File: src/rtl/alu_mul_sequencer_pkg.sv
// Shared definitions for the shift-and-add multiplier that drives the 16-bit ALU port.
// Holds the ALU opcode constants and the sequencer state encoding.
package alu_mul_sequencer_pkg;

    localparam logic [1:0] ALU_ADD = 2'b00;
    localparam logic [1:0] ALU_SUB = 2'b01;
    localparam logic [1:0] ALU_AND = 2'b10;
    localparam logic [1:0] ALU_NOT = 2'b11;

    typedef enum logic [2:0] {
        IDLE  = 3'd0,
        TEST  = 3'd1,
        ADD   = 3'd2,
        SHIFT = 3'd3,
        DONE  = 3'd4
    } state_t;

endpackage

File: src/rtl/alu_mul_sequencer.sv
// Multi-cycle unsigned multiplier (low WIDTH bits of a*b) that borrows the external ALU
// for every bit-test and every addition; shifting and counting stay local.
module alu_mul_sequencer
    import alu_mul_sequencer_pkg::*;
#(
    parameter int WIDTH = 16
) (
    input  logic             clk,
    input  logic             rst_n,
    input  logic             start,
    input  logic [WIDTH-1:0] a,
    input  logic [WIDTH-1:0] b,
    output logic             busy,
    output logic             done,
    output logic [WIDTH-1:0] product,
    output logic [WIDTH-1:0] alu_a,
    output logic [WIDTH-1:0] alu_b,
    output logic [1:0]       alu_op,
    input  logic [WIDTH-1:0] alu_out,
    input  logic             alu_zero
);

    localparam int CW = $clog2(WIDTH);

    state_t           state;
    logic [WIDTH-1:0] acc;
    logic [WIDTH-1:0] mcand;
    logic [WIDTH-1:0] mplier;
    logic [CW-1:0]    cnt;
    logic [WIDTH-1:0] mplier_shr;

    assign mplier_shr = mplier >> 1;

    // NOTE: all state below is updated with non-blocking assignments so every register
    // samples the pre-edge values of the others, regardless of statement order.
    always_ff @(posedge clk or negedge rst_n) begin
        if (!rst_n) begin
            state   <= IDLE;
            acc     <= '0;
            mcand   <= '0;
            mplier  <= '0;
            cnt     <= '0;
            product <= '0;
            busy    <= 1'b0;
            done    <= 1'b0;
        end else begin
            case (state)
                IDLE: begin
                    if (start) begin
                        acc    <= '0;
                        mcand  <= a;
                        mplier <= b;
                        cnt    <= '0;
                        busy   <= 1'b1;
                        state  <= TEST;
                    end
                end
                // alu_zero is high when the ALU result is non-zero, i.e. the tested bit is set
                TEST: state <= alu_zero ? ADD : SHIFT;
                ADD: begin
                    acc   <= alu_out;
                    state <= SHIFT;
                end
                SHIFT: begin
                    mcand  <= mcand << 1;
                    mplier <= mplier_shr;
                    cnt    <= cnt + 1'b1;
                    if (mplier_shr == '0 || cnt == CW'(WIDTH - 1)) begin
                        done  <= 1'b1;
                        state <= DONE;
                    end else begin
                        state <= TEST;
                    end
                end
                DONE: begin
                    product <= acc;
                    done    <= 1'b0;
                    busy    <= 1'b0;
                    state   <= IDLE;
                end
                default: begin
                    done  <= 1'b0;
                    busy  <= 1'b0;
                    state <= IDLE;
                end
            endcase
        end
    end

    // NOTE: defaults first so every path assigns every output and no latch is inferred.
    always_comb begin
        alu_a  = '0;
        alu_b  = '0;
        alu_op = ALU_ADD;
        case (state)
            TEST: begin
                alu_a  = mplier;
                alu_b  = WIDTH'(1);
                alu_op = ALU_AND;
            end
            ADD: begin
                alu_a  = acc;
                alu_b  = mcand;
                alu_op = ALU_ADD;
            end
            default: ;
        endcase
    end

endmodule

File: config.mk
export PLATFORM = asap7
export DESIGN_NAME = alu_mul_sequencer
export DESIGN_NICKNAME = d
export VERILOG_FILES = /design/src/rtl/alu_mul_sequencer_pkg.sv /design/src/rtl/alu_mul_sequencer.sv
export SDC_FILE = /design/constraint.sdc
export NUM_CORES = 1
export LEC_CHECK = 0
export ABC_AREA = 1
export BUFFER_PORTS_ARGS = -buffer_cell BUFx2_ASAP7_75t_R
export CORE_MARGIN = 1
export CORE_UTILIZATION = 61
export CORNER = WC
export CTS_BUF_LIST = BUFx8_ASAP7_75t_R
export DETAILED_ROUTE_END_ITERATION = 16
export PLACE_DENSITY_LB_ADDON = 0.12
export SYNTH_ARGS = -nofsm -noshare
export SYNTH_HDL_FRONTEND = slang
export SYNTH_SLANG_ARGS = --single-unit
File: constraint.sdc
# times in ps, capacitances in fF
create_clock -name clk -period 900 [get_ports clk]
set_clock_uncertainty 20 [all_clocks]
set_input_delay 270 -clock clk [delete_from_list [all_inputs] [get_ports clk]]
set_output_delay 270 -clock clk [all_outputs]
set_load 2 [all_outputs]
* Yosys cells after proc, flatten, opt, wreduce, memory -nomap -nowiden
Cells that the tools add are included.
** Storage, ports and cells
- Register bits :: 73
- Input bits :: 52
** Cells by class
- Bitwise gates (word level) :: 2
- Muxes and demuxes :: 19
- Reductions and logical operators :: 11
- Add/sub/neg operators :: 1
- Equal/unequal tests :: 7
** Operators by type and width (number)
- $pmux 16 s2 :: 5
- $mux 16 :: 3
- $logic_not 16->1 :: 1
- $pmux 3 s4 :: 1
- $pmux 4 s2 :: 1
- $reduce_and 2->1 :: 4
- $eq 3x2->1 const B :: 2
- $mux 3 :: 2
- $reduce_or 3->1 :: 2
- $add 4x1->4 const B :: 1
- $eq 4x4->1 const B :: 1
- $mux 4 :: 1
- $ne 2x2->1 const B :: 2
- $pmux 1 s2 :: 2
- $reduce_bool 2->1 :: 2
- $eq 3x1->1 const B :: 1
- $eq 3x3->1 const B :: 1
- $logic_not 3->1 :: 1
- $mux 1 :: 3
- $mux 2 :: 1
- $not 1->1 :: 2
- $logic_or 1x1->1 :: 1

* Depth between registers and ports, before layout
Gate-level depths: netlist (run 1).
- Depth in word-level cells :: 4
- Depth in mapped cells :: 8

* Least setup slack after synthesis (run 1)
OpenSTA, ideal clock, no wires.
- Path type :: register to output
- From :: register state[0]
- To :: output port alu_a[10]
- Cell stages (with the launch flop) :: 7
- Setup slack :: 255.6 ps
- Data required time :: 610.0 ps
- Data arrival time :: 354.4 ps
- Cell sequence :: DFFASRHQNx1 -> INVx1 -> AND3x1 -> BUFx3 -> INVx2 -> BUFx3 -> OAI22x1
** Between the ends
- Longest elaborated chain between the ends :: 2
** RTL lines
- start, declared :: line alu_mul_sequencer.sv:25 : state_t state;
- start signal, assigned :: line alu_mul_sequencer.sv:59 : TEST: state <= alu_zero ? ADD : SHIFT;
- $eq 3x2->1 / $eq 3x1->1 (equally long branches) :: line alu_mul_sequencer.sv:95 : case (state)
- $pmux 16 s2 * :: line alu_mul_sequencer.sv:95
- end, declared :: line alu_mul_sequencer.sv:16 : output logic [WIDTH-1:0] alu_a,
Mark *: on every way between the ends. The rest lies on a longest branch, timed or not.

* Final worst setup path (run 1)
- From :: register state[0]
- To :: output port alu_a[8]
Same word-level chain as after synthesis.

==> Implementation_results.wiki, run 1 <==
{| class="wikitable"
! Metric !! Value
|-
| Seq pwr share || 0.333
|-
| Antenna Cells || 0
|-
| Die X-Extent || between 10 and 15 um
|-
| Vias per cell || 6.40
|-
| Outcome || finished clean
|-
| Number of cells on the worst hold path || 1
|-
| Postcts setup bufs || 0
|-
| I/O pin cnt || between 100 and 150
|-
| Post-route fraction of the period consumed by the critical path || 0.840
|-
| Clk buf depth || 2
|-
| Crit Reg-Reg Startpoint || state[0]
|-
| Die outline area || about 140 sq um
|-
| Number of gates resized after cts || 0
|-
| Type of the most critical hold path || reg -> reg
|-
| Sort of element at the start of the critical path || register
|-
| Residual DRC || 0
|-
| Maximum fanout encountered on the critical timing path || 18
|-
| Post-synth top flop || DFFASRHQNx1
|-
| Asr flop ratio synth || 1.00
|-
| Pre-CTS setup slack || 239 ps
|-
| Synth area leader || DFFASRHQNx1
|-
| Internal power || 0.000218 W
|-
| Critical Path Slowest Stage Cell || DFFASRHQNx1
|-
| Cell leakage power || 740 nW
|-
| Most frequent cells in the layout || BUFx2 (105), DFFASRHQNx1 (73), TIEHIx1 (73)
|-
| Slew at the pin closest to its max-slew limit || around 250 ps
|-
| Drt total wl || 1.21 mm
|-
| Final nets || about 650
|-
| FF-to-FF path depth || 6
|-
| Cells after synthesis || roughly 430
|-
| Synthesis Warnings || 1
|-
| Clock Sink Count || 73
|-
| Drt wl/cell || between 1.5 and 2 um
|-
| Start-to-end type of the worst setup path || reg -> out
|-
| Master cell of the clock root buffer || BUFx8
|-
| Synth-to-layout area growth || 20.8%
|-
| Worst path setup slack after routing || ~140 ps
|-
| Average size of a mapped cell || ~0.14 sq um
|-
| Max-cap viol count || 0
|-
| Worst VDD drop || 2700 uV
|-
| Port-buffer cells || between 100 and 150
|-
| Final setup viols || 0
|-
| Worst hold path startpoint || done
|-
| Number of fill cells || 519
|-
| Core box area || between 90 and 100 sq um
|-
| Number of pins exceeding their max-slew limit in the final report || 0
|-
| Number of buffers created by CTS || 9
|-
| Sort of element at the end of the critical path || primary output
|-
| Worst hold path endpoint || done
|-
| Total number of vias || roughly 4.3k
|-
| Register cell area after layout || around 28 sq um
|-
| Total half-perimeter wirelength after legalization and detailed placement || ~900 um
|-
| R2r setup slk || about 320 ps
|-
| Worst slew margin || 0.216
|-
| Most frequent standard cell in the layout excluding fill and tap cells || BUFx2
|-
| Wire length of the first global-routing pass || around 1.9 mm
|-
| Vert. Die Dim || around 12 um
|-
| Unrepaired setup endpoints after global routing || no
|-
| Fmax achieved || between 1000 and 1500 MHz
|-
| Standard-cell row count || 36
|-
| Part of the total power dissipated in the clock network || 0.153
|-
| Multi-input combinational cell area || 27.1 sq um
|-
| Via count of the first global-routing pass || 4032
|-
| Clock slew at the register clock pins of the worst setup and hold paths || 23 ps
|-
| Final number of hold-violating endpoints || 0
|-
| Hold-fix buffers at CTS || 0
|-
| Placed Instances || roughly 660
|-
| Reg-to-reg endpoint || mplier[5]
|-
| All-Layer GR Usage || 0.106
|-
| Gr ovfl total || 0
|-
| Area contributors post-synth || DFFASRHQNx1 (46%), NAND2x1 (9.8%), AO21x1 (8.1%)
|-
| Number of distinct library cell variants in the gate-level netlist after synthesis || 31
|-
| Switching component of the power || approximately 0.00018 W
|-
| Power share of the combinational group || 0.514
|-
| Portion of the post-synthesis area used by sequential elements || 0.457
|-
| Period minus WS final || between 700 and 800 ps
|-
| Largest delay share family, worst path || buffers and inverters
|-
| Total chip power || just under 0.0004 W
|-
| Combined area of all synthesized cells || a little over 60 sq um
|-
| Number of synthesized register bits || 73
|-
| First-pass DRT Iterations || 4
|-
| Switching share of power || 0.447
|-
| Number of nets with antenna violations after detailed routing || 0
|-
| Clock latency on the worst-skew pair || approximately 74 ps
|-
| Largest stage delay, worst path || approximately 130 ps
|-
| Pin count of the biggest net entering global routing || 53
|-
| Share of Yosys cell area claimed by the top area cell type || 0.457
|-
| CTS tree || done
|-
| Worst Path Required || ~600 ps
|-
| Count of H-tree levels built during CTS || 3
|-
| Critical path data arrival time || 466 ps
|-
| Layout cell share with drive strength beyond 1 || 0.274
|-
| TNS Setup || 0 ps
|-
| Placer congestion estimate || ~0.56
|-
| Initial Util || 0.627
|-
| Final Instance Count excl. Fillers || 674
|-
| DR iter-0 viols || 124
|-
| Power Density || between 5000 and 6000 nW/um^2
|-
| Cells traversed along the worst timing path || INVx1 > AND3x1 > INVx2 > OAI22x1 > BUFx2
|-
| Setup crit start || state[0]
|-
| Number of buffers and inverters on the critical path || 3
|}
## stage by stage
step | cell area, sq um | utilization | hold WS [ps]
6_report | 73.1 | 0.757 | 65.2
5_1_grt | 73.1 | 0.757 | 69.5
4_1_cts | 73.1 | 0.757 | 65.2
3_5_place_dp | 70.9 | 0.734 | 65.2
3_3_place_gp | 70.9 | 0.734 | 64.7
2_1_floorplan | 63.7 | - | 59.2
## cell type report
class | instances | area share
Sequential cell | 73 | 0.378
Multi-Input combinational cell | 269 | 0.370
Timing Repair Buffer | 107 | 0.107
Tie cell | 74 | 0.0442
Inverter | 63 | 0.0405
Tap cell | 72 | 0.0287
Clock buffer | 11 | 0.0263
Clock inverter | 5 | 0.00478
## cell usage after synthesis, types with 3 or more instances
cell type and number:
BUFx2 10, NOR2x2 10, AO22x2 4, NAND2x1 68, BUFx3 9, OR3x1 3, AO21x1 56, BUFx6f 5
AND3x1 18, AND2x2 6, OAI21x1 33, AO21x2 10, OAI22x1 16, DFFASRHQNx1 73, NOR2x1 34, INVx1 58
## cell families (layout without fill, tap and decap cells)
group / Yosys count / after routing / synth area share
xor gates and xnor gates: 1 / 1 / 0.00265
DFF: 73 / 73 / 0.457
buffers and inverters: 89 / 186 / 0.0946
and+or+nand+nor: 145 / 145 / 0.228
other: 2 / 74 / 0.00144
AOI/OAI and AO/OA: 123 / 123 / 0.217
## worst max path at each step
stage / cells after the start / to / slack [ps]
floorplan: 6 / alu_a[10] / 256
global placement: 5 / alu_a[8] / 243
detailed placement: 5 / alu_a[8] / 239
CTS: 5 / alu_a[8] / 150
global route: 5 / alu_a[8] / 121
finish: 5 / alu_a[8] / 144
## power by group through the flow
stage,clock network (W),logic [W],registers (W)
2_1_floorplan,0,0.000184,0.000128
3_3_place_gp,0,0.000199,0.000133
3_5_place_dp,0,0.000202,0.000133
4_1_cts,0.0000609,0.000203,0.000131
5_1_grt,0.0000632,0.000213,0.000133
6_report,0.0000607,0.000203,0.000132
## metal layers
metal  up-vias  track usage  wire length (um)
M4          65       0.0345               162
M3         336        0.197               557
M6           0            0                 0
M1        1633            -                 -
M2        2282        0.255               420
M5           0       0.0420                68
M7           -            0                 0
## flip-flops by register name (all words and copies together), names as in the netlist
| register | cells |
|---|---|
| cnt | 4 |
| acc | 16 |
| done | 1 |
| mcand | 16 |
| state | 3 |
| busy | 1 |
| mplier | 16 |
| product | 16 |
Note: power is estimated with default switching activity, not from simulation.
==> inputs of run 2 (changes only) <==
--- a/config.mk
+++ b/config.mk
@@ -8,7 +8,7 @@
 export ABC_AREA = 1
 export BUFFER_PORTS_ARGS = -buffer_cell BUFx2_ASAP7_75t_R
 export CORE_MARGIN = 1
-export CORE_UTILIZATION = 61
+export CORE_UTILIZATION = 57
 export CORNER = WC
 export CTS_BUF_LIST = BUFx8_ASAP7_75t_R
 export DETAILED_ROUTE_END_ITERATION = 16
==> constraint.sdc (replaced) <==
# times in ps, capacitances in fF
create_clock -name clk -period 740 [get_ports clk]
set_clock_uncertainty 20 [all_clocks]
set_input_delay 222 -clock clk [delete_from_list [all_inputs] [get_ports clk]]
set_output_delay 222 -clock clk [all_outputs]
set_load 2 [all_outputs]
==> Implementation_results.wiki, run 2 (same netlist as run 1, synthesis figures left out) <==
{| class="wikitable"
! Metric !! Value
|-
| Count of H-tree levels built during CTS || 3
|-
| Pre-CTS setup slack || roughly 120 ps
|-
| Hold WS || ~64 ps
|-
| CTS tree || done
|-
| Master cell of the clock root buffer || BUFx8
|-
| Share of the core filled with cells || 0.714
|-
| All-Layer GR Usage || 0.104
|-
| Worst path setup slack after routing || roughly 38 ps
|-
| Outcome || finished clean
|-
| Sort of element at the start of the critical path || register
|-
| Power Density || between 6000 and 7000 nW/um^2
|-
| Die outline area || approximately 150 sq um
|-
| Wire length of the first global-routing pass || about 2.0 mm
|-
| Final number of hold-violating endpoints || 0
|-
| Clk buf depth || 2
|-
| Worst VDD drop || ~3300 uV
|-
| Period minus WS final || roughly 700 ps
|-
| Clock latency on the worst-skew pair || roughly 75 ps
|-
| Core box area || 102 sq um
|-
| Via count of the first global-routing pass || roughly 4.2k
|-
| Vias per cell || approximately 6.5
|-
| Area after DPL || slightly above 70 sq um
|-
| Start-to-end type of the worst setup path || reg -> out
|-
| TNS Setup || 0 ps
|-
| Gr ovfl total || 0
|-
| Number of buffers created by CTS || 9
|-
| Amount of wire on M3 after detailed routing || 557 um
|-
| Number of fill cells || between 500 and 600
|-
| Pin count of the biggest net entering global routing || 50
|-
| Drt wl/cell || about 1.8 um
|-
| Hold-fix buffers at CTS || 0
|-
| Final setup viols || 0
|-
| Sort of element at the end of the critical path || primary output
|-
| Placer congestion estimate || ~0.55
|-
| Fmax achieved || between 1000 and 1500 MHz
|-
| Number of pins exceeding their max-slew limit in the final report || 0
|-
| Standard-cell row count || 37
|-
| DR iter-0 viols || 76
|-
| Clock Sink Count || between 70 and 80
|-
| Worst Path Required || between 400 and 500 ps
|-
| Initial Util || 0.591
|-
| Number of nets with antenna violations after detailed routing || 0
|-
| Synth-to-layout area growth || 20.9%
|-
| Layout cell share with drive strength beyond 1 || 0.272
|-
| Die X-Extent || between 10 and 15 um
|-
| M4 wire length || between 150 and 200 um
|-
| Type of the most critical hold path || reg -> reg
|-
| Highest metal layer with signal wires || M5
|-
| Post-route fraction of the period consumed by the critical path || 0.949
|-
| Unrepaired setup endpoints after global routing || no
|-
| Postcts setup bufs || 0
|-
| Cell leakage power || around 740 nW
|-
| First-pass DRT Iterations || 4
|-
| Port-buffer cells || about 100
|-
| Most frequent standard cell in the layout excluding fill and tap cells || BUFx2
|-
| Post-Layout Inst Area || between 70 and 80 sq um
|-
| Worst slew margin || 0.190
|-
| Drt total wl || ~1.2 mm
|-
| Antenna Cells || 0
|-
| Critical path data arrival time || approximately 460 ps
|-
| Max-cap viol count || 0
|-
| Slew at the pin closest to its max-slew limit || 259 ps
|-
| Maximum fanout encountered on the critical timing path || 18
|-
| Final nets || 650
|-
| I/O pin cnt || 104
|-
| Total number of vias || roughly 4.4k
|-
| Total half-perimeter wirelength after legalization and detailed placement || approximately 900 um
|-
| Most frequent cells in the layout || BUFx2 (105), DFFASRHQNx1 (73), TIEHIx1 (73)
|-
| Residual DRC || 0
|-
| Vert. Die Dim || about 12 um
|-
| M2 wire length || 456 um
|-
| Clock slew at the register clock pins of the worst setup and hold paths || between 20 and 25 ps
|-
| Number of gates resized after cts || 0
|}
==> run 2: cell types whose count changed in the layout (fill, tap and decap cells not counted), sizes merged <==
cell / before / now
BUF: 118 / 119
INV: 68 / 67
==> run 2: stage by stage <==
step,total power [W],cells
floorplan,0.000379,505
global placement,0.000405,661
detailed placement,0.000409,661
CTS,0.000481,676
global route,0.000499,676
finish,0.000481,676
==> run 2: power breakdown <==
| group | total (W) | internal [W] | switching [W] | leakage [nW] |
|---|---|---|---|---|
| Clock | 0.0000716 | 0.0000404 | 0.0000311 | 39.1 |
| Sequential | 0.000160 | 0.000124 | 0.0000357 | 154 |
| Combinational | 0.000249 | 0.000100 | 0.000148 | 548 |
| Total | 0.000481 | 0.000265 | 0.000215 | 741 |
==> run 2: cell type report <==
class                           instances  area, sq um  area share
Clock buffer                           11         1.92      0.0263
Clock inverter                          4        0.233     0.00319
Inverter                               63         2.96      0.0404
Multi-Input combinational cell        269         27.1       0.370
Sequential cell                        73         27.7       0.378
Tap cell                               74         2.16      0.0295
Tie cell                               74         3.24      0.0442
Timing Repair Buffer                  108         7.95       0.109
==> run 2: worst paths after layout <==
path / from / end / slack [ps] / cells after the start
worst max register to register: state[1] / acc[3] / 194 / 6
min in group asynchronous: rst_n / mcand[5] / 159 / 1
worst min-delay path: done / done / 64 / 1
worst min register to register: done / done / 64 / 1
max in group asynchronous: rst_n / acc[11] / 374 / 2
worst max-delay path: state[0] / alu_a[9] / 38 / 5
==> run 2: critical path: stages (launching register included) <==
cell	delay, ps
DFFASRHQNx1	131
INVx1	42
AND3x1	41
INVx2	80
OAI22x1	42
BUFx2	45
==> run 2: metal layers <==
layer	up-vias	GRT usage
M4	63	0.0383
M6	0	0
M1	1634	-
M5	0	0.0412
M7	-	0
M2	2344	0.247
M3	326	0.190
==> inputs of run 3 (changes only) <==
--- a/config.mk
+++ b/config.mk
@@ -8,7 +8,7 @@
 export ABC_AREA = 1
 export BUFFER_PORTS_ARGS = -buffer_cell BUFx2_ASAP7_75t_R
 export CORE_MARGIN = 1
-export CORE_UTILIZATION = 57
+export CORE_UTILIZATION = 40
 export CORNER = WC
 export CTS_BUF_LIST = BUFx8_ASAP7_75t_R
 export DETAILED_ROUTE_END_ITERATION = 16
==> Implementation_results.wiki, run 3 (same netlist as run 1, synthesis figures left out) <==
{| class="wikitable"
! Metric !! Value
|-
| Outcome || finished clean
|-
| Part of the total power dissipated in the clock network || 0.154
|-
| Worst VDD drop || 2110 uV
|-
| Number of fill cells || 815
|-
| Largest delay share family, worst path || buffers and inverters
|-
| Maximum fanout encountered on the critical timing path || 18
|-
| Largest stage delay, worst path || between 100 and 150 ps
|-
| Worst path setup slack after routing || between 30 and 40 ps
|-
| Seq pwr share || 0.334
|-
| Total chip power || 0.000482 W
|-
| Total half-perimeter wirelength after legalization and detailed placement || approximately 960 um
|-
| Cells traversed along the worst timing path || INVx1 > AND3x1 > INVx2 > OAI22x1 > BUFx2
|-
| Fmax achieved || around 1400 MHz
|-
| M4 demand-to-capacity share in global routing || 0.0287
|-
| Critical path data arrival time || roughly 460 ps
|-
| Final Instance Count excl. Fillers || around 690
|-
| Final number of hold-violating endpoints || 0
|-
| Unrepaired setup endpoints after global routing || no
|-
| TNS Setup || 0 ps
|-
| Sort of element at the start of the critical path || register
|-
| Switching share of power || 0.452
|-
| Clock latency on the worst-skew pair || approximately 76 ps
|-
| Placed Instances || just under 700
|-
| Switching component of the power || between 0.0002 and 0.00025 W
|-
| Placer congestion estimate || around 0.55
|-
| Number of gates resized after cts || 0
|-
| Critical Path Slowest Stage Cell || DFFASRHQNx1
|-
| Vert. Die Dim || around 14 um
|-
| Pin count of the biggest net entering global routing || between 50 and 60
|-
| Antenna Cells || 0
|-
| Worst Path Required || about 500 ps
|-
| Port-buffer cells || 102
|-
| Hold-fix buffers at CTS || 0
|-
| Die outline area || ~200 sq um
|-
| Pre-CTS setup slack || roughly 120 ps
|-
| Worst slew margin || 0.184
|-
| Sort of element at the end of the critical path || primary output
|-
| Gr ovfl total || 0
|-
| M2 usage in global routing || 0.181
|-
| Most frequent cells in the layout || BUFx2 (104), DFFASRHQNx1 (73), TIEHIx1 (73)
|-
| Die X-Extent || ~14 um
|-
| M3 usage in global routing || 0.151
|-
| Final nets || about 650
|-
| Master cell of the clock root buffer || BUFx8
|-
| Clock slew at the register clock pins of the worst setup and hold paths || 24 ps
|-
| Period minus WS final || approximately 700 ps
|-
| Power share of the combinational group || 0.512
|-
| Clk buf depth || 2
|-
| Core box area || 149 sq um
|-
| Wire length of the first global-routing pass || roughly 2.1 mm
|-
| Standard-cell row count || 45
|-
| Drt total wl || 1.30 mm
|-
| Internal power || 0.000263 W
|-
| Power Density || about 6500 nW/um^2
|-
| Slew at the pin closest to its max-slew limit || around 260 ps
|-
| Type of the most critical hold path || reg -> reg
|-
| Via count of the first global-routing pass || between 4k and 5k
|-
| Count of H-tree levels built during CTS || 3
|-
| Vias per cell || a little over 6
|-
| Layout cell share with drive strength beyond 1 || 0.274
|-
| Number of buffers and inverters on the critical path || 3
|-
| DR iter-0 viols || ~110
|-
| All-Layer GR Usage || 0.0798
|-
| CTS tree || done
|-
| Clock Sink Count || between 70 and 80
|-
| I/O pin cnt || about 100
|-
| Cell leakage power || about 740 nW
|-
| Busiest grt layer || M2
|-
| Synth-to-layout area growth || 21.7%
|-
| Drt wl/cell || roughly 1.9 um
|-
| Final setup viols || 0
|-
| Number of nets with antenna violations after detailed routing || 0
|-
| Number of buffers created by CTS || 9
|-
| Initial Util || 0.407
|-
| First-pass DRT Iterations || 3
|-
| Residual DRC || 0
|-
| Most frequent standard cell in the layout excluding fill and tap cells || BUFx2
|-
| Max-cap viol count || 0
|-
| Number of pins exceeding their max-slew limit in the final report || 0
|-
| Start-to-end type of the worst setup path || reg -> out
|-
| Total number of vias || 4281
|-
| Postcts setup bufs || 0
|-
| Post-route fraction of the period consumed by the critical path || 0.947
|}
==> run 3: changes by cell type in the layout (fill, tap and decap cells not counted), sizes merged <==
cell  delta
INV      +2
BUF      -2
==> run 3: power by group through the flow <==
stage | Combinational, W | Sequential [W] | Clock, W
global placement | 0.000245 | 0.000163 | 0
finish | 0.000247 | 0.000161 | 0.0000742
detailed placement | 0.000248 | 0.000163 | 0
floorplan | 0.000223 | 0.000156 | 0
CTS | 0.000249 | 0.000161 | 0.0000757
global route | 0.000261 | 0.000163 | 0.0000787
==> run 3: cell type report <==
class / count / area (sq um) / share of cell area
clock inverters: 6 / 0.510 / 0.00692
tie cells: 74 / 3.24 / 0.0439
multi-input cells: 269 / 27.1 / 0.367
repair buffers: 107 / 7.87 / 0.107
inverters: 63 / 2.96 / 0.0402
well taps: 90 / 2.62 / 0.0356
clock buffers: 10 / 1.75 / 0.0237
flip-flops and latches: 73 / 27.7 / 0.375
==> run 3: worst register-to-register path, stage by stage, from the launching register on <==
cell and delay [ps]:
DFFASRHQNx1 134, INVx2 26, OR3x1 82, BUFx2 144, NOR2x1 81, NAND2x1 42, AOI21x1 20
==> run 3: through the flow <==
stage / hold WS [ps] / area [sq um] / util
after floorplan: 59.2 / 63.7 / -
after global placement: 64.7 / 71.4 / 0.480
after detailed placement: 65.1 / 71.4 / 0.480
after CTS: 65.0 / 73.7 / 0.495
after global routing: 66.4 / 73.7 / 0.495
final: 64.7 / 73.7 / 0.495
==> run 3: path summary, 6_finish.rpt <==
check	from	end	slack (ps)	cells past startpoint
worst min-delay path	mcand[15]	mcand[15]	65	1
worst max register to register	state[2]	state[0]	181	6
max in group asynchronous	rst_n	product[12]	405	2
min in group asynchronous	rst_n	mcand[5]	131	1
worst max-delay path	state[0]	alu_a[14]	40	5
worst min register to register	mcand[15]	mcand[15]	65	1
==> run 3: metal layers <==
metal	wire length, um	vias to the layer above	share of wire
M6	0	0	0
M2	540	2373	0.42
M4	101	64	0.078
M3	599	211	0.46
M1	-	1633	-
M5	59	0	0.045
M7	0	-	0
